This run uses the ASAP7 PDK with modified .lib files. The gates' delay, capacitance and power values were changed, so the results differ from those of the original ASAP7. The other PDK files (.lef, .gds, wire RC) are unchanged.

**config.mk**
```make
export PLATFORM = asap7
export DESIGN_NAME = i2s_stereo_tx
export DESIGN_NICKNAME = d
export VERILOG_FILES = /design/src/rtl/i2s_pkg.sv /design/src/rtl/i2s_bclk_nco.sv /design/src/rtl/i2s_stereo_tx.sv
export SDC_FILE = /design/constraint.sdc
export NUM_CORES = 1
export LEC_CHECK = 0
export BUFFER_PORTS_ARGS = -buffer_cell BUFx3_ASAP7_75t_R
export CAP_MARGIN = 20
export CORE_UTILIZATION = 50
export CORNER = TC
export CTS_CLUSTER_DIAMETER = 20
export DETAILED_ROUTE_END_ITERATION = 16
export PLACE_DENSITY = 0.71
export SKIP_CTS_REPAIR_TIMING = 1
export SYNTH_ARGS = -nofsm -noshare
export SYNTH_HDL_FRONTEND = slang
export SYNTH_SLANG_ARGS = --single-unit
export TC_NLDM_LIB_FILES = /design/modified/asap7sc7p5t_AO_RVT_TT_nldm_211120.lib /design/modified/asap7sc7p5t_INVBUF_RVT_TT_nldm_220122.lib /design/modified/asap7sc7p5t_OA_RVT_TT_nldm_211120.lib /design/modified/asap7sc7p5t_SIMPLE_RVT_TT_nldm_211120.lib /design/modified/asap7sc7p5t_SEQ_RVT_TT_nldm_220123.lib
```
**constraint.sdc**
```tcl
# times in ps, capacitances in fF
create_clock -name CLK -period 558 [get_ports CLK]
set_input_delay 167.4 -clock CLK [delete_from_list [all_inputs] [get_ports CLK]]
set_output_delay 167.4 -clock CLK [all_outputs]
set_load 5 [all_outputs]
```
**src/rtl/i2s_pkg.sv**
```systemverilog
// Shared constants, sample type and bit-clock increment helper for the I2S stereo transmitter.
package i2s_pkg;

    localparam int unsigned FRAME_BITS  = 32;
    localparam int unsigned SAMPLE_BITS = 16;
    localparam int unsigned ACC_WIDTH   = 28;

    typedef struct packed {
        logic [SAMPLE_BITS-1:0] l;
        logic [SAMPLE_BITS-1:0] r;
    } stereo_sample_t;

    // Two BCLK edges per bit, 32 bits per frame.
    function automatic int unsigned bclk_inc(input int unsigned fs);
        return 64 * fs;
    endfunction

endpackage

```
**src/rtl/i2s_bclk_nco.sv**
```systemverilog
// Fractional phase accumulator: emits a tick whenever the accumulator wraps past CLKFREQ
// and toggles the bit clock on each tick.
module i2s_bclk_nco
    import i2s_pkg::*;
#(
    parameter int unsigned CLKFREQ = 108_000_000,
    parameter int unsigned INC     = 3_072_000
) (
    input  logic CLK,
    input  logic RESET,
    output logic tick,
    output logic bclk
);

    localparam logic [ACC_WIDTH-1:0] INC_W = ACC_WIDTH'(INC);
    localparam logic [ACC_WIDTH-1:0] LIM_W = ACC_WIDTH'(CLKFREQ);

    logic [ACC_WIDTH-1:0] acc_q, acc_d, sum;
    logic                 bclk_q;

    always_comb begin
        sum   = acc_q + INC_W;
        tick  = (sum >= LIM_W);
        acc_d = tick ? (sum - LIM_W) : sum;
    end

    always_ff @(posedge CLK) begin
        if (RESET) begin
            acc_q  <= '0;
            bclk_q <= 1'b0;
        end else begin
            acc_q <= acc_d;
            if (tick) begin
                bclk_q <= ~bclk_q;
            end
        end
    end

    assign bclk = bclk_q;

endmodule

```
**src/rtl/i2s_stereo_tx.sv**
```systemverilog
// I2S stereo transmitter: one-deep sample holding register, 32-slot frame serializer.
// Build option I2S_UNDERRUN_ZERO_EN: an underrun frame plays silence instead of repeating.
module i2s_stereo_tx
    import i2s_pkg::*;
#(
    parameter int unsigned CLKFREQ = 108_000_000,
    parameter int unsigned FS      = 48_000
) (
    input  logic        CLK,
    input  logic        RESET,
    input  logic [15:0] SAMPLE_L,
    input  logic [15:0] SAMPLE_R,
    input  logic        SAMPLE_VALID,
    output logic        SAMPLE_READY,
    output logic        DAC_BCLK,
    output logic        DAC_LRCLK,
    output logic        DAC_DIN,
    output logic        UNDERRUN
);

    logic tick, bclk, fall;

    i2s_bclk_nco #(
        .CLKFREQ (CLKFREQ),
        .INC     (bclk_inc(FS))
    ) u_nco (
        .CLK   (CLK),
        .RESET (RESET),
        .tick  (tick),
        .bclk  (bclk)
    );

    // A tick while BCLK is high drives it low: that is where slot data advances.
    assign fall = tick & bclk;

    logic [4:0]            slot_q, slot_d;
    logic [FRAME_BITS-1:0] shift_q, shift_d, last_q, last_d, frame;
    stereo_sample_t        hold_q, hold_d;
    logic                  hold_full_q, hold_full_d;
    logic                  ready_q, din_q, din_d, lrclk_q, lrclk_d, underrun_q, underrun_d;
    logic                  accept, load;

    always_comb begin
        accept      = SAMPLE_VALID & ready_q;
        load        = 1'b0;
        slot_d      = slot_q;
        shift_d     = shift_q;
        last_d      = last_q;
        din_d       = din_q;
        lrclk_d     = lrclk_q;
        underrun_d  = 1'b0;
        hold_d      = hold_q;
`ifdef I2S_UNDERRUN_ZERO_EN
        frame       = '0;
`else
        frame       = last_q;
`endif
        if (hold_full_q) begin
            frame = hold_q;
        end

        if (fall) begin
            slot_d  = slot_q + 5'd1;
            lrclk_d = (slot_d >= 5'd15) && (slot_d <= 5'd30);
            if (slot_d == 5'd0) begin
                load       = 1'b1;
                underrun_d = ~hold_full_q;
                last_d     = frame;
                din_d      = frame[FRAME_BITS-1];
                shift_d    = {frame[FRAME_BITS-2:0], 1'b0};
            end else begin
                din_d   = shift_q[FRAME_BITS-1];
                shift_d = {shift_q[FRAME_BITS-2:0], 1'b0};
            end
        end

        if (accept) begin
            hold_d.l = SAMPLE_L;
            hold_d.r = SAMPLE_R;
        end
        // An accept can only coincide with a load when the holder was empty (underrun).
        hold_full_d = load ? accept : (hold_full_q | accept);
    end

    always_ff @(posedge CLK) begin
        if (RESET) begin
            slot_q      <= 5'd31;
            shift_q     <= '0;
            last_q      <= '0;
            hold_q      <= '0;
            hold_full_q <= 1'b0;
            ready_q     <= 1'b0;
            din_q       <= 1'b0;
            lrclk_q     <= 1'b0;
            underrun_q  <= 1'b0;
        end else begin
            slot_q      <= slot_d;
            shift_q     <= shift_d;
            last_q      <= last_d;
            hold_q      <= hold_d;
            hold_full_q <= hold_full_d;
            ready_q     <= ~hold_full_d;
            din_q       <= din_d;
            lrclk_q     <= lrclk_d;
            underrun_q  <= underrun_d;
        end
    end

    assign SAMPLE_READY = ready_q;
    assign DAC_BCLK     = bclk;
    assign DAC_LRCLK    = lrclk_q;
    assign DAC_DIN      = din_q;
    assign UNDERRUN     = underrun_q;

endmodule

```
**asap7_excerpts/config.mk**
```make
# Some lines of asap7/config.mk
# The design's config.mk overrides what is set with ?=.
export DONT_USE_CELLS          = *x1p*_ASAP7* *xp*_ASAP7*
export DONT_USE_CELLS          += SDF* ICG*
export IO_PLACER_H             ?= M4
export IO_PLACER_V             ?= M5
export PLACE_DENSITY ?= 0.60
export MIN_ROUTING_LAYER       ?= M2
export MIN_CLK_ROUTING_LAYER   ?= M4
export MAX_ROUTING_LAYER       ?= M7
```
**asap7_excerpts/tech.lef**
```lef
# Some lines of asap7/lef/asap7_tech_1x_201209.lef
LAYER M1
  TYPE ROUTING ;
  DIRECTION VERTICAL ;
  PITCH 0.036 ;
  WIDTH 0.018 ;
END M1
LAYER M2
  TYPE ROUTING ;
  DIRECTION HORIZONTAL ;
  WIDTH 0.018 ;
  PITCH 0.045 0.036 ;
END M2
LAYER M3
  TYPE ROUTING ;
  DIRECTION VERTICAL ;
  PITCH 0.036 ;
  WIDTH 0.018 ;
END M3
LAYER M4
  TYPE ROUTING ;
  DIRECTION HORIZONTAL ;
  PITCH 0.048 ;
  WIDTH 0.024 ;
END M4
LAYER M5
  TYPE ROUTING ;
  DIRECTION VERTICAL ;
  PITCH 0.048 ;
  WIDTH 0.024 ;
END M5
LAYER M6
  TYPE ROUTING ;
  DIRECTION HORIZONTAL ;
  PITCH 0.064 ;
  WIDTH 0.032 ;
END M6
LAYER M7
  TYPE ROUTING ;
  DIRECTION VERTICAL ;
  PITCH 0.064 ;
  WIDTH 0.032 ;
  TYPE ROUTING ;
  DIRECTION VERTICAL ;
END M7
# Some lines of asap7/lef/asap7sc7p5t_28_R_1x_220121a.lef
SITE asap7sc7p5t
  CLASS CORE ;
  SIZE 0.054 BY 0.270 ;
END asap7sc7p5t
```
**asap7_excerpts/setRC.tcl**
```tcl
# Some lines of asap7/setRC.tcl
# kohm/um and fF/um, for estimates until the routed wires are extracted.
set_layer_rc -layer M2 -resistance 4.62311E-02 -capacitance 1.84542E-01
set_layer_rc -layer M3 -resistance 3.63251E-02 -capacitance 1.53955E-01
set_layer_rc -layer M4 -resistance 2.03083E-02 -capacitance 1.89434E-01
set_layer_rc -layer M5 -resistance 1.93005E-02 -capacitance 1.71593E-01
set_layer_rc -layer M6 -resistance 1.18619E-02 -capacitance 1.76146E-01
set_layer_rc -layer M7 -resistance 1.25311E-02 -capacitance 1.47030E-01
set_wire_rc -signal -resistance 3.23151E-02 -capacitance 1.73323E-01
set_wire_rc -clock -resistance 5.13971E-02 -capacitance 1.44549E-01
```
**asap7_excerpts/modified/cells.lib**
```liberty
/* modified .lib (not the original values) */
/* Excerpt of the modified library that the flow read. Cells: for some kinds of gate, the type with
   the most total area after synthesis of run 1. Some cells of the worst setup path after synthesis
   of run 1 are included. Some of that path's arcs have their delay table, with only the index
   points near the path's slews and loads. Further tables are examples, with their first few index
   points only. All files have the units and conditions of the first. Everything else is left out.
   */
/* /design/modified/asap7sc7p5t_AO_RVT_TT_nldm_211120.lib (modified) */
library (asap7sc7p5t_AO_RVT_TT_nldm_211120) {
  delay_model : table_lookup;
  capacitive_load_unit (1,ff);
  leakage_power_unit : "1pW";
  time_unit : "1ps";
  voltage_unit : "1V";
  input_threshold_pct_fall : 50;
  input_threshold_pct_rise : 50;
  nom_voltage : 0.7;
  output_threshold_pct_fall : 50;
  output_threshold_pct_rise : 50;
  slew_lower_threshold_pct_fall : 10;
  slew_lower_threshold_pct_rise : 10;
  slew_upper_threshold_pct_fall : 90;
  slew_upper_threshold_pct_rise : 90;
  lu_table_template (delay_template_7x7_x1) {
    variable_1 : input_net_transition;
    variable_2 : total_output_net_capacitance;
  }
  power_lut_template (power_template_7x7_x1) {
    variable_1 : input_transition_time;
    variable_2 : total_output_net_capacitance;
  }
  cell (AO31x2_ASAP7_75t_R) {
    area : 0.23328;
    pin (Y) {
      direction : output;
      function : "(A1 * A2 * A3) + (B)";
      timing () {
        related_pin : "A1";
        timing_sense : positive_unate;
        timing_type : combinational;
        cell_rise (delay_template_7x7_x1) {
          index_1 ("20, 40");
          index_2 ("5.76, 11.52, 23.04");
          values ( \
            "52.0485, 69.6307, 103.891", \
            "59.5747, 77.2395, 111.538" \
          );
        }
      }
    }
    pin (A1) {
      direction : input;
      capacitance : 1.37337;
    }
    pin (A2) {
      direction : input;
      capacitance : 1.27837;
    }
    pin (A3) {
      direction : input;
      capacitance : 1.26561;
    }
    pin (B) {
      direction : input;
      capacitance : 1.1306;
    }
  }
  cell (AOI221x1_ASAP7_75t_R) {
    area : 0.20412;
    leakage_power () {
      value : 86.6899;
    }
    pin (Y) {
      direction : output;
      function : "(!A1 * !B1 * !C) + (!A1 * !B2 * !C) + (!A2 * !B1 * !C) + (!A2 * !B2 * !C)";
      internal_power () {
        related_pin : "C";
        when : "(!A1 * !A2 * !B1 * !B2)";
        rise_power (power_template_7x7_x1) {
          index_1 ("5, 10, 20");
          index_2 ("0.72, 1.44");
          values ( \
            "0.306674, 0.311255", \
            "0.300034, 0.30231", \
            "0.294861, 0.2984" \
          );
        }
      }
    }
    pin (A1) {
      direction : input;
      capacitance : 1.09402;
    }
    pin (A2) {
      direction : input;
      capacitance : 1.03597;
    }
    pin (B1) {
      direction : input;
      capacitance : 1.09363;
    }
    pin (B2) {
      direction : input;
      capacitance : 1.04297;
    }
    pin (C) {
      direction : input;
      capacitance : 1.07787;
    }
  }
}
/* /design/modified/asap7sc7p5t_INVBUF_RVT_TT_nldm_220122.lib (modified) */
library (asap7sc7p5t_INVBUF_RVT_TT_nldm_211120) {
  lu_table_template (delay_template_7x7_x1) {
    variable_1 : input_net_transition;
    variable_2 : total_output_net_capacitance;
  }
  cell (BUFx2_ASAP7_75t_R) {
    area : 0.0729;
    leakage_power () {
      value : 84.5841;
    }
    pin (Y) {
      direction : output;
      function : "A";
    }
    pin (A) {
      direction : input;
      capacitance : 0.496879;
    }
  }
  cell (BUFx6f_ASAP7_75t_R) {
    area : 0.1458;
    pin (Y) {
      direction : output;
      function : "A";
      timing () {
        related_pin : "A";
        timing_sense : positive_unate;
        timing_type : combinational;
        cell_fall (delay_template_7x7_x1) {
          index_1 ("10, 20, 40");
          index_2 ("5.76, 11.52");
          values ( \
            "28.7081, 34.1332", \
            "33.8096, 39.2352", \
            "42.6273, 48.2414" \
          );
        }
      }
    }
    pin (A) {
      direction : input;
      capacitance : 1.11867;
    }
  }
  cell (INVx1_ASAP7_75t_R) {
    area : 0.04374;
    leakage_power () {
      value : 31.7185;
    }
    pin (Y) {
      direction : output;
      function : "!A";
      timing () {
        related_pin : "A";
        timing_sense : negative_unate;
        timing_type : combinational;
        cell_rise (delay_template_7x7_x1) {
          index_1 ("5, 10");
          index_2 ("0.72, 1.44, 2.88");
          values ( \
            "9.9463, 14.1714, 22.4287", \
            "12.5271, 16.7269, 24.9306" \
          );
        }
      }
    }
    pin (A) {
      direction : input;
      capacitance : 0.675722;
    }
  }
}
/* /design/modified/asap7sc7p5t_OA_RVT_TT_nldm_211120.lib (modified) */
library (asap7sc7p5t_OA_RVT_TT_nldm_211120) {
  lu_table_template (delay_template_7x7_x1) {
    variable_1 : input_net_transition;
    variable_2 : total_output_net_capacitance;
  }
  power_lut_template (power_template_7x7_x1) {
    variable_1 : input_transition_time;
    variable_2 : total_output_net_capacitance;
  }
  cell (OA31x2_ASAP7_75t_R) {
    area : 0.2187;
    leakage_power () {
      value : 242.725;
    }
    pin (Y) {
      direction : output;
      function : "(A1 * B1) + (A2 * B1) + (A3 * B1)";
      timing () {
        related_pin : "A1";
        timing_sense : positive_unate;
        timing_type : combinational;
        cell_rise (delay_template_7x7_x1) {
          index_1 ("5, 10, 20");
          index_2 ("1.44, 2.88");
          values ( \
            "32.1487, 36.8054", \
            "33.8061, 38.454", \
            "37.365, 42.0181" \
          );
        }
      }
      internal_power () {
        related_pin : "B1";
        when : "(!A1 * !A2 * A3)";
        rise_power (power_template_7x7_x1) {
          index_1 ("5, 10, 20");
          index_2 ("1.44, 2.88, 5.76");
          values ( \
            "0.183961, 0.190829, 0.199505", \
            "0.181383, 0.188433, 0.197048", \
            "0.176693, 0.182517, 0.190291" \
          );
        }
      }
    }
    pin (A1) {
      direction : input;
      capacitance : 0.899391;
    }
    pin (A2) {
      direction : input;
      capacitance : 0.904043;
    }
    pin (A3) {
      direction : input;
      capacitance : 1.08491;
    }
    pin (B1) {
      direction : input;
      capacitance : 0.511836;
    }
  }
}
/* /design/modified/asap7sc7p5t_SIMPLE_RVT_TT_nldm_211120.lib (modified) */
library (asap7sc7p5t_SIMPLE_RVT_TT_nldm_211120) {
  lu_table_template (delay_template_7x7_x1) {
    variable_1 : input_net_transition;
    variable_2 : total_output_net_capacitance;
  }
  cell (AND3x2_ASAP7_75t_R) {
    area : 0.10206;
    pin (Y) {
      direction : output;
      function : "(A * B * C)";
      timing () {
        related_pin : "C";
        timing_sense : positive_unate;
        timing_type : combinational;
        cell_rise (delay_template_7x7_x1) {
          index_1 ("10, 20, 40");
          index_2 ("1.44, 2.88");
          values ( \
            "40.0788, 45.8324", \
            "42.4704, 48.2124", \
            "46.795, 52.6025" \
          );
        }
      }
    }
    pin (A) {
      direction : input;
      capacitance : 0.590458;
    }
    pin (B) {
      direction : input;
      capacitance : 0.550805;
    }
    pin (C) {
      direction : input;
      capacitance : 0.584114;
    }
  }
  cell (AND4x1_ASAP7_75t_R) {
    area : 0.10206;
    leakage_power () {
      value : 118.845;
    }
    pin (Y) {
      direction : output;
      function : "(A * B * C * D)";
    }
    pin (A) {
      direction : input;
      capacitance : 0.59462;
    }
    pin (B) {
      direction : input;
      capacitance : 0.552521;
    }
    pin (C) {
      direction : input;
      capacitance : 0.549304;
    }
    pin (D) {
      direction : input;
      capacitance : 0.567779;
    }
  }
  cell (NAND2x1_ASAP7_75t_R) {
    area : 0.08748;
    leakage_power () {
      value : 95.7973;
    }
    pin (Y) {
      direction : output;
      function : "(!A) + (!B)";
      timing () {
        related_pin : "A";
        timing_sense : negative_unate;
        timing_type : combinational;
        cell_rise (delay_template_7x7_x1) {
          index_1 ("5, 10, 20");
          index_2 ("0.72, 1.44, 2.88");
          values ( \
            "10.0658, 12.9411, 18.5491", \
            "11.7297, 14.6994, 20.2887", \
            "15.2782, 18.1919, 23.8505" \
          );
        }
      }
    }
    pin (A) {
      direction : input;
      capacitance : 1.36645;
    }
    pin (B) {
      direction : input;
      capacitance : 1.36666;
    }
  }
  cell (NOR2x1_ASAP7_75t_R) {
    area : 0.08748;
    leakage_power () {
      value : 50.0583;
    }
    pin (Y) {
      direction : output;
      function : "(!A * !B)";
      timing () {
        related_pin : "A";
        timing_sense : negative_unate;
        timing_type : combinational;
        cell_rise (delay_template_7x7_x1) {
          index_1 ("5, 10");
          index_2 ("0.72, 1.44, 2.88");
          values ( \
            "15.0987, 19.6631, 28.6548", \
            "17.5449, 22.1452, 31.1837" \
          );
        }
      }
    }
    pin (A) {
      direction : input;
      capacitance : 0.971319;
    }
    pin (B) {
      direction : input;
      capacitance : 0.986665;
    }
  }
  cell (OR2x6_ASAP7_75t_R) {
    area : 0.17496;
    pin (Y) {
      direction : output;
      function : "(A) + (B)";
      timing () {
        related_pin : "A";
        timing_sense : positive_unate;
        timing_type : combinational;
        cell_fall (delay_template_7x7_x1) {
          index_1 ("10, 20");
          index_2 ("2.88, 5.76");
          values ( \
            "37.1304, 41.1629", \
            "41.2491, 45.1952" \
          );
        }
      }
    }
    pin (A) {
      direction : input;
      capacitance : 1.42346;
    }
    pin (B) {
      direction : input;
      capacitance : 1.40409;
    }
  }
  cell (OR4x1_ASAP7_75t_R) {
    area : 0.10206;
    leakage_power () {
      value : 91.4917;
    }
    pin (Y) {
      direction : output;
      function : "(A) + (B) + (C) + (D)";
    }
    pin (A) {
      direction : input;
      capacitance : 0.834645;
    }
    pin (B) {
      direction : input;
      capacitance : 0.772597;
    }
    pin (C) {
      direction : input;
      capacitance : 0.766888;
    }
    pin (D) {
      direction : input;
      capacitance : 0.794125;
    }
  }
  cell (XNOR2x2_ASAP7_75t_R) {
    area : 0.16038;
    leakage_power () {
      value : 219.979;
    }
    pin (Y) {
      direction : output;
      function : "(A * B) + (!A * !B)";
      timing () {
        related_pin : "A";
        timing_sense : positive_unate;
        timing_type : combinational;
        when : "B";
        cell_rise (delay_template_7x7_x1) {
          index_1 ("5, 10, 20");
          index_2 ("1.44, 2.88, 5.76");
          values ( \
            "24.3551, 28.4654, 35.524", \
            "25.6392, 29.7489, 36.809", \
            "28.1395, 32.2357, 39.2694" \
          );
        }
      }
    }
    pin (A) {
      direction : input;
      capacitance : 1.19637;
    }
    pin (B) {
      direction : input;
      capacitance : 1.15663;
    }
  }
}
/* /design/modified/asap7sc7p5t_SEQ_RVT_TT_nldm_220123.lib (modified) */
library (asap7sc7p5t_SEQ_RVT_TT_nldm_220123) {
  lu_table_template (delay_template_7x7) {
    variable_1 : input_net_transition;
    variable_2 : total_output_net_capacitance;
  }
  power_lut_template (passive_power_template_7x1) {
    variable_1 : input_transition_time;
  }
  cell (DFFHQNx1_ASAP7_75t_R) {
    area : 0.2916;
    leakage_power () {
      value : 284.874;
    }
    pin (QN) {
      direction : output;
      function : "IQN";
      timing () {
        related_pin : "CLK";
        timing_sense : non_unate;
        timing_type : rising_edge;
        cell_rise (delay_template_7x7) {
          index_1 ("5, 10");
          index_2 ("0.72, 1.44, 2.88");
          values ( \
            "57.2004, 63.1454, 72.8278", \
            "59.3058, 65.2574, 74.9419" \
          );
        }
      }
    }
    pin (CLK) {
      direction : input;
      capacitance : 0.674125;
      internal_power () {
        when : "(!D * !QN)";
        fall_power (passive_power_template_7x1) {
          index_1 ("5, 10, 20");
          values ( \
            "0.608267, 0.604629, 0.598376" \
          );
        }
      }
    }
    pin (D) {
      direction : input;
      capacitance : 0.793527;
    }
    ff (IQN,IQNN) {
      clocked_on : "CLK";
      next_state : "!D";
    }
  }
}
```
Results with the modified .lib:
== Use of the excerpt's cells after synthesis of run 1 ==
{| class="wikitable"
|+ Instances and area
! cell type !! number !! total area (um2)
|-
| DFFHQNx1 || 126 || 36.742
|-
| OA31x2 || 33 || 7.217
|-
| AOI221x1 || 31 || 6.328
|-
| BUFx2 || 65 || 4.738
|-
| AND4x1 || 39 || 3.980
|-
| NAND2x1 || 40 || 3.499
|-
| INVx1 || 61 || 2.668
|-
| NOR2x1 || 17 || 1.487
|-
| OR4x1 || 13 || 1.327
|-
| AO31x2 || 5 || 1.166
|-
| BUFx6f || 7 || 1.021
|-
| XNOR2x2 || 2 || 0.321
|-
| OR2x6 || 1 || 0.175
|-
| AND3x2 || 1 || 0.102
|-
| types not in the excerpt (21) || 300 || 33.111
|-
| all cells || 741 || 103.882
|}

== Cell delays on the worst setup path before layout of run 1 ==
No wires, ideal clock.

* Path type: reg-to-reg
* Launch clock arrival: 0.0 ps

{| class="wikitable"
|+ Arcs
! cell type !! pins !! edge in and out !! slew at the input (ps) !! fanout !! load capacitance (fF) !! cell delay (ps)
|-
| DFFHQNx1 || CLK -> QN || rise -> rise || 0.0 || 1 || 1.12 || 58.4
|-
| BUFx6f || A -> Y || rise -> rise || 26.5 || 8 || 8.72 || 37.4
|-
| AO31x2 || A1 -> Y || rise -> rise || 25.0 || 9 || 7.08 || 58.0
|-
| AOI211x1 || A1 -> Y || rise -> fall || 54.7 || 9 || 7.39 || 96.5
|-
| AND4x1 || D -> Y || fall -> fall || 154.6 || 1 || 1.12 || 64.3
|-
| BUFx6f || A -> Y || fall -> fall || 19.8 || 6 || 6.52 || 34.4
|-
| OR2x6 || A -> Y || fall -> fall || 17.6 || 5 || 4.36 || 42.3
|-
| AOI21x1 || A1 -> Y || fall -> rise || 18.6 || 6 || 6.46 || 53.6
|-
| BUFx6f || A -> Y || rise -> rise || 96.6 || 10 || 9.39 || 55.9
|-
| AND3x2 || C -> Y || rise -> rise || 29.4 || 1 || 0.79 || 41.9
|}

* Arrival: 542.6 ps
* Required time: 532.0 ps
* Slack: -10.5 ps

Results with the modified .lib:
==> impl_metrics.csv, run 1 <==
group,metric,value,unit
synth,ys_seq_area_share,35.4,%
clock_tree,numClockSinks,126,
drt,vias,7059,
sta,final.setup.tns,0,ps
sta,max_clock_freq,1870,MHz
clock_tree,cts_buffers,17,
synth,netlist_area,104,sq um
synth,synth-adder-area-share,0,%
flow_run,cap_violations,0,
drt,first_iter_violations,156,
final_layout,syn_to_final_growth,7.82,%
final_layout,nNetsFinal,786,
sta,skew,12.4,ps
drt,avgRoutedWirePerCell,2.29,um
power_and_ir_drop,p_leak,103,nW
sta,worstMarginPinSlew,221,ps
clock_tree,htreeDepth,4,
synth,synthXorXnorAreaFrac,0.463,%
worst_setup_path,arrival,639,ps
sta,holdWs,73.5,ps
final_layout,final_util,54.5,%
synth,yosys_warnings,1,
global_routing,grt.overflow.total,0,
final_layout,fillers,954,
floorplan,rows,53,
floorplan,design.core.area,206,sq um
drt,firstDrtPassIters,4,
synth,synth_top_cell_by_area,"DFFHQNx1",
final_layout,instances_no_fill,869,
synth,yosysUniqueCellTypes,35,
power_and_ir_drop,powerDensity,7900,mW/mm^2
synth,avgSynthCellArea,0.140,sq um
final_layout,diodes,0,
sta,report.final.hold_viol_count,0,
global_routing,grt_max_degree,63,
sta,setup_violations,0,
global_routing,grt_pass1_vias,6618,
floorplan,die_y,16.4,um
worst_setup_path,critPathKind,"flop to flop",
global_routing,grt_usage,9.19,%
sta,rsz0062_at_grt,"false",
floorplan,ios,40,
drt,wirelength,1990,um
sta,post-route-period-util,95.6,%
synth,synth_top_area_share,35.4,%
synth,yosys.area_share.simple,18.3,%
synth,postSynthCellCount,741,
place,place.gp.congestion,0.551,
power_and_ir_drop,irDropWorstVdd,2700,uV
synth,synth_compound_area_share,37.1,%
final_layout,final_common_cell,"DFFHQNx1",
clock_tree,cts_tree,"built",
drt,viasPerCell,8.12,
final_layout,multi_input_area,58.0,sq um
sta,relSlewSlack,31.0,%
synth,ys_ff_latch,126,
floorplan,die-area,269,sq um
synth,syn_nets,776,
synth,synth_area_leaders,"DFFHQNx1 35%, OA31x2 6.9%, AOI221x1 6.1%",
floorplan,initial_core_util,50.5,%
sta,period_needed,534,ps
worst_setup_path,endpoint_kind,"flop",
worst_setup_path,critPathMaxFanout,14,
global_routing,grt_pass1_wl,3210,um
final_layout,ff_latch_area,36.8,sq um
drt,ant_nets,0,
drt,post-route-drc-count,0,
synth,synth_comb_area_leader,"compound AO/OA/AOI/OAI gates",
clock_tree,cts.clk_slew.worst_paths,27,ps
clock_tree,cts_root_buffer,"BUFx4",
place,io_buffers,39,
worst_setup_path,worst_setup_path_start_kind,"flop",
clock_tree,clockBufferDepth,2,
status,status,"complete, no violations",
floorplan,die_w,16.4,um
hold_path,min-delay-path-class,"input pin to flop",
place,hpwl,1270,um
clock_tree,insertion_delay,130,ps
place,place_inst,838,
final_layout,final_cell_mix,"124 x DFFHQNx1, 63 x BUFx3, 59 x INVx1, 51 x AO21x1, 43 x OA211x2",
worst_setup_path,required,664,ps
final_layout,layout-drive-gt1-share,37.6,%
sta,maxSlewViolCount,0,
[where the power goes]
group          total (mW)  switching (mW)  leakage, nW  internal (mW)
registers           0.321          0.0161         34.6          0.305
logic               0.255           0.143         64.0          0.112
clock network       0.308           0.143         3.90          0.165
[Yosys cell counts]
cell type	count
OAI21x1	8
AO22x1	2
AO31x2	5
OA31x2	33
AO211x2	4
BUFx3	8
AND4x1	39
NOR3x1	3
NAND3x1	1
OAI22x1	1
NAND2x1	40
AND5x1	4
AOI211x1	35
OA21x2	40
OR2x2	10
NOR2x1	17
AOI21x1	12
AOI221x1	31
DFFHQNx1	126
OA211x2	43
AND3x2	1
BUFx6f	7
XOR2x2	1
OR5x1	2
BUFx2	65
OR3x1	12
AND3x1	19
AO32x1	2
AO221x1	1
XNOR2x2	2
INVx1	61
AO21x1	52
AND2x2	40
OR4x1	13
OR2x6	1
[stage by stage]
| step | area (sq um) | setup slack [ps] | total power, mW |
|---|---|---|---|
| 2_1_floorplan | 104 | -10.5 | 0.563 |
| 3_3_place_gp | 107 | 50.5 | 0.583 |
| 3_5_place_dp | 107 | 40.2 | 0.587 |
| 4_1_cts | 112 | 28.2 | 0.884 |
| 5_1_grt | 112 | 9.37 | 0.907 |
| 6_report | 112 | 24.4 | 0.884 |
[worst max-delay path: stages, from the launching register on]
cell and delay, ps:
DFFHQNx1 94, AO21x1 57, AOI211x1 40, AND4x1 76, OR2x6 63, AO211x2 67
BUFx3 63, AOI221x1 46
[path summary, 6_finish.rpt]
kind,startpoint,to,slack [ps],cells past startpoint
min,SAMPLE_R[10],hold_q[10],74,2
min reg2reg,last_q[1],last_q[1],92,1
max,u_nco.acc_q[21],last_q[27],24,7
max reg2reg,u_nco.acc_q[21],last_q[27],24,7
[flip-flops by register name, indices dropped and copies added, names as in the netlist]
| register | flops |
|---|---|
| slot_q | 5 |
| SAMPLE_READY | 1 |
| u_nco.bclk | 1 |
| shift_q | 31 |
| UNDERRUN | 1 |
| hold_full_q | 1 |
| u_nco.acc_q | 20 |
| DAC_DIN | 1 |
| last_q | 32 |
| hold_q | 32 |
| DAC_LRCLK | 1 |
[cell type report]
cell class / instances / area share [%]
inverter: 61 / 2.43
tap: 106 / 2.76
multi-input combinational: 474 / 51.8
clock inverter: 14 / 1.20
timing repair buffer: 71 / 5.96
clock buffer: 17 / 3.01
sequential: 126 / 32.8
[logic make-up after synthesis]
group,Yosys count
DFF,126
AOI/OAI and AO/OA,269
xor gates and xnor gates,3
and+or+nand+nor,202
buffers and inverters,141
[layer usage]
metal  vias to the layer above  track usage, %  routed length (um)
M3                         383            18.0                 970
M2                        3886            21.8                 809
M6                           0               0                   0
M7                           -               0                   0
M4                          60            2.42                 154
M1                        2730               -                   -
M5                           0            2.64                  52
(Power assumes the default switching activity.)
==> run 2, diff against run 1 <==
Settings changed: CORE_UTILIZATION 50 to 45, PLACE_DENSITY 0.71 to 0.65.
Results with the modified .lib:
==> run 2 against run 1 <==
Against the previous run:
- non-clock buffer count down 1
- sequential power about the same
- clock skew decreased by 2.4 ps
- sequential cell count unchanged
==> impl_metrics.csv, run 2 (synthesis gave the netlist of run 1 again) <==
group,metric,value,unit
status,status,"complete, no violations",
global_routing,grt.overflow.total,0,
power_and_ir_drop,irDropWorstVdd,2770,uV
final_layout,final_common_cell,"DFFHQNx1",
clock_tree,numClockSinks,126,
sta,report.final.hold_viol_count,0,
worst_setup_path,crit_slowest_cell,"DFFHQNx1",
floorplan,initial_core_util,46.3,%
flow_run,cap_violations,0,
final_layout,layout-drive-gt1-share,37.7,%
global_routing,m2_usage,19.8,%
worst_setup_path,required,660,ps
sta,period_needed,544,ps
final_layout,final_cell_mix,"124 x DFFHQNx1, 58 x INVx1, 56 x BUFx3, 51 x AO21x1, 43 x OA211x2",
drt,post-route-drc-count,0,
clock_tree,cts.clk_slew.worst_paths,27,ps
global_routing,grt_pass1_wl,3230,um
sta,max_clock_freq,1840,MHz
final_layout,top_regs,"hold_q (32), last_q (32), shift_q (31)",
power_and_ir_drop,powerDensity,7980,mW/mm^2
floorplan,rows,55,
place,hpwl,1270,um
clock_tree,clockBufferDepth,2,
final_layout,nNetsFinal,785,
global_routing,grt_usage,8.17,%
sta,setup_violations,0,
place,io_buffers,39,
final_layout,ff_latch_area,36.8,sq um
sta,relSlewSlack,30.6,%
sta,fin_ws,14.4,ps
final_layout,final_util,50.4,%
final_layout,multi_input_area,58.0,sq um
drt,wirelength,1970,um
sta,worstMarginPinSlew,222,ps
drt,ant_nets,0,
sta,maxSlewViolCount,0,
drt,firstDrtPassIters,3,
drt,vias,6909,
power_and_ir_drop,p_sw_share,34.4,%
sta,post-route-period-util,97.4,%
final_layout,diodes,0,
hold_path,min-delay-path-class,"input pin to flop",
power_and_ir_drop,p_comb_share,28.7,%
clock_tree,cts_buffers,17,
worst_setup_path,path_cells,"AO21x1, AOI211x1, AND4x1, OR2x6, AO211x2, BUFx6f, AOI221x1",
floorplan,die_w,17.2,um
clock_tree,cts_root_buffer,"BUFx4",
global_routing,grt_pass1_vias,6738,
power_and_ir_drop,p_leak,103,nW
global_routing,grt-busiest-layer,"M2",
clock_tree,insertion_delay,127,ps
floorplan,die_y,17.2,um
sta,skew,10.1,ps
worst_setup_path,endpoint_kind,"flop",
power_and_ir_drop,power,0.903,mW
drt,viasPerCell,7.91,
worst_setup_path,critPathKind,"flop to flop",
clock_tree,htreeDepth,4,
final_layout,syn_to_final_growth,8.84,%
sta,final.setup.tns,0,ps
global_routing,m4_usage,1.95,%
worst_setup_path,arrival,646,ps
global_routing,grt_use_m3,15.9,%
floorplan,die-area,296,sq um
worst_setup_path,critPathBufInv,1,
floorplan,design.core.area,225,sq um
place,pre_cts_slack,26.1,ps
drt,avgRoutedWirePerCell,2.25,um
sta,rsz0062_at_grt,"false",
worst_setup_path,worst_setup_path_start_kind,"flop",
worst_setup_path,critPathMaxFanout,14,
power_and_ir_drop,power_frac_clock,35.7,%
global_routing,grt_max_degree,63,
worst_setup_path,crit_family,"compound AO/OA/AOI/OAI gates",
worst_setup_path,crit_path_max_incr_delay,94,ps
floorplan,ios,40,
drt,first_iter_violations,181,
power_and_ir_drop,intPower,0.592,mW
clock_tree,cts_tree,"built",
power_and_ir_drop,p_sw,0.311,mW
power_and_ir_drop,seq_power_share,35.6,%
place,place.gp.congestion,0.574,
final_layout,fillers,1054,
## run 2: cell types whose count changed in the layout (fill, tap and decap cells not counted), sizes merged
cell and delta:
INV -1, CKINVDC +2, BUF -1
## run 2: metal layers
layer	share of wire (%)	wire length, um
M2	42	833
M3	49	974
M4	5.8	115
M5	2.2	44
M6	0	0
M7	0	0
## run 2: worst register-to-register path, stage delays in order (launching register included)
cell and delay [ps]:
DFFHQNx1 94, AO21x1 58, AOI211x1 43, AND4x1 75
OR2x6 60, AO211x2 89, BUFx6f 59, AOI221x1 44
## run 2: area by class of cell
| cell class | count | area share [%] |
|---|---|---|
| Inverter | 61 | 2.41 |
| Clock buffer | 17 | 2.98 |
| Sequential cell | 126 | 32.5 |
| Tap cell | 110 | 2.84 |
| Timing Repair Buffer | 70 | 6.14 |
| Multi-Input combinational cell | 474 | 51.3 |
| Clock inverter | 15 | 1.79 |
## run 2: final timing paths
path / startpoint / end / slack, ps / cells past startpoint
worst max-delay path: u_nco.acc_q[21] / last_q[11] / 14 / 7
worst max register to register: u_nco.acc_q[21] / last_q[11] / 14 / 7
worst min register to register: last_q[26] / last_q[26] / 92 / 1
worst min-delay path: SAMPLE_R[8] / hold_q[8] / 78 / 2
## run 2: power groups by stage
stage / registers [mW] / clock network, mW / logic, mW
6_report: 0.322 / 0.322 / 0.259
5_1_grt: 0.323 / 0.333 / 0.268
4_1_cts: 0.322 / 0.325 / 0.258
3_5_place_dp: 0.334 / 0 / 0.257
3_3_place_gp: 0.333 / 0 / 0.255
2_1_floorplan: 0.329 / 0 / 0.235
## run 2: per-stage QoR
step	hold WS, ps	instances	instance area [sq um]
floorplan	91.1	741	104
global placement	93.8	841	108
detailed placement	93.6	841	108
CTS	74.1	873	113
global route	70.3	873	113
finish	77.5	873	113
==> run 3, diff against run 2 <==
Settings changed: CORE_ASPECT_RATIO from default to 1.4.
Results with the modified .lib:
==> run 3 against run 2 <==
Against the previous run:
- total power shrank 1.0%
- combinational power grew 3%
- sequential share of layout area did not move
- critical path depth is the same
- routed wire length fell by 1.7%
- utilization fell by 0.78 points
- via count is 1.5% lower
- register-to-register slack is essentially flat
- critical path type unchanged
==> impl_metrics.csv, run 3 (synthesis gave the netlist of run 1 again) <==
group,metric,value,unit
sta,skew,9.22,ps
floorplan,die-area,296,sq um
sta,post-route-period-util,97.4,%
floorplan,die_w,14.8,um
drt,vias,6803,
worst_setup_path,crit_slowest_cell,"DFFHQNx1",
sta,relSlewSlack,19.2,%
power_and_ir_drop,p_sw,0.301,mW
clock_tree,cts.clk_slew.worst_paths,26,ps
hold_path,min-delay-path-class,"input pin to flop",
clock_tree,cts_buffers,17,
global_routing,grt_usage,8.02,%
power_and_ir_drop,intPower,0.592,mW
worst_setup_path,rrSetupSlack,15,ps
final_layout,final_cell_mix,"124 x DFFHQNx1, 61 x BUFx3, 60 x INVx1, 51 x AO21x1, 43 x OA211x2",
flow_run,cap_violations,0,
floorplan,rows,66,
worst_setup_path,reg2reg_to,"last_q[26]",
place,place_inst,865,
drt,firstDrtPassIters,4,
clock_tree,cts_root_buffer,"BUFx4",
global_routing,grt_pass1_vias,6618,
clock_tree,clockBufferDepth,2,
power_and_ir_drop,powerDensity,7900,mW/mm^2
place,place.gp.congestion,0.539,
final_layout,final_common_cell,"DFFHQNx1",
power_and_ir_drop,power,0.894,mW
final_layout,syn_to_final_growth,8.84,%
final_layout,ff_latch_area,36.8,sq um
clock_tree,htreeDepth,4,
status,status,"complete, no violations",
sta,maxSlewViolCount,0,
sta,report.final.hold_viol_count,0,
drt,wirelength,1930,um
worst_setup_path,crit_family,"compound AO/OA/AOI/OAI gates",
worst_setup_path,crit_path_max_incr_delay,95,ps
final_layout,multi_input_area,58.0,sq um
worst_setup_path,endpoint_kind,"flop",
sta,max_clock_freq,1840,MHz
final_layout,nNetsFinal,787,
floorplan,design.core.area,228,sq um
worst_setup_path,path_cells,"AND4x1, AO21x1, OA21x2, OR2x6, AO211x2, BUFx6f, AOI221x1",
drt,first_iter_violations,164,
sta,holdWs,75.8,ps
global_routing,grt_max_degree,63,
sta,worstMarginPinSlew,259,ps
drt,viasPerCell,7.58,
floorplan,ios,40,
worst_setup_path,ff2ff_path_depth,7,
drt,ant_nets,0,
final_layout,diodes,0,
final_layout,top_regs,"hold_q (32), last_q (32), shift_q (31)",
sta,rsz0062_at_grt,"false",
power_and_ir_drop,p_sw_share,33.7,%
worst_setup_path,required,660,ps
sta,period_needed,543,ps
power_and_ir_drop,irDropWorstVdd,2040,uV
worst_setup_path,critPathKind,"flop to flop",
power_and_ir_drop,power_frac_clock,34.4,%
final_layout,fillers,1046,
power_and_ir_drop,seq_power_share,35.9,%
floorplan,initial_core_util,45.6,%
place,hpwl,1290,um
drt,avgRoutedWirePerCell,2.16,um
floorplan,die_y,20.0,um
clock_tree,numClockSinks,126,
worst_setup_path,critPathMaxFanout,31,
final_layout,layout-drive-gt1-share,37.8,%
hold_path,min-delay-start,"SAMPLE_R[7]",
sta,setup_violations,0,
clock_tree,insertion_delay,129,ps
hold_path,hold_depth,2,
place,io_buffers,39,
drt,post-route-drc-count,0,
power_and_ir_drop,p_leak,103,nW
clock_tree,cts_tree,"built",
global_routing,grt_pass1_wl,3180,um
worst_setup_path,worst_setup_path_start_kind,"flop",
global_routing,grt.overflow.total,0,
hold_path,min_to,"hold_q[7]",
worst_setup_path,critPathBufInv,1,
worst_setup_path,arrival,646,ps
final_layout,instances_no_fill,897,
power_and_ir_drop,p_comb_share,29.8,%
worst_setup_path,r2r_start,"u_nco.acc_q[21]",
==> run 3: cell type report <==
type,count,share of cell area [%]
multi-input combinational,474,51.3
sequential,126,32.5
timing repair buffer,72,6.14
tap,132,3.40
clock buffer,17,2.98
inverter,61,2.41
clock inverter,15,1.21
==> run 3: metal layers <==
| layer | vias up | global-route usage [%] | wire [um] |
|---|---|---|---|
| M5 | 0 | 2.16 | 38 |
| M3 | 248 | 17.2 | 1020 |
| M6 | 0 | 0 | 0 |
| M4 | 45 | 1.95 | 93 |
| M2 | 3777 | 17.4 | 777 |
| M7 | - | 0 | 0 |
| M1 | 2733 | - | - |
==> run 3: worst register-to-register path: cells and delay by family, from the launching register on <==
| family | cells | stage delay (ps) |
|---|---|---|
| AOI/OAI and AO/OA | 4 | 249 |
| and+or+nand+nor | 2 | 118 |
| DFF | 1 | 95 |
| buffers and inverters | 1 | 58 |
==> run 3: metrics by stage <==
stage	cell area (sq um)	utilization [%]	setup TNS (ps)	setup slack (ps)
floorplan	104	-	-14.3	-10.5
global placement	108	47.5	0	31.7
detailed placement	108	47.5	0	26.5
CTS	113	49.6	0	19.5
global route	113	49.6	0	1.59
finish	113	49.6	0	14.7
==> run 3: worst max-delay path by stage <==
stage / startpoint / to / slack [ps] / depth (start not counted)
2_1_floorplan: u_nco.acc_q[13] / UNDERRUN / -11 / 9
3_3_place_gp: u_nco.acc_q[21] / UNDERRUN / 32 / 8
3_5_place_dp: u_nco.acc_q[21] / UNDERRUN / 27 / 8
4_1_cts: u_nco.acc_q[21] / last_q[26] / 20 / 7
5_1_grt: u_nco.acc_q[21] / last_q[26] / 2 / 7
6_report: u_nco.acc_q[21] / last_q[26] / 15 / 7
==> run 3: power by group through the flow <==
| stage | Clock [mW] | Sequential (mW) | Combinational, mW |
|---|---|---|---|
| 2_1_floorplan | 0 | 0.329 | 0.235 |
| 3_3_place_gp | 0 | 0.332 | 0.263 |
| 3_5_place_dp | 0 | 0.333 | 0.265 |
| 4_1_cts | 0.311 | 0.320 | 0.266 |
| 5_1_grt | 0.319 | 0.321 | 0.276 |
| 6_report | 0.307 | 0.321 | 0.266 |
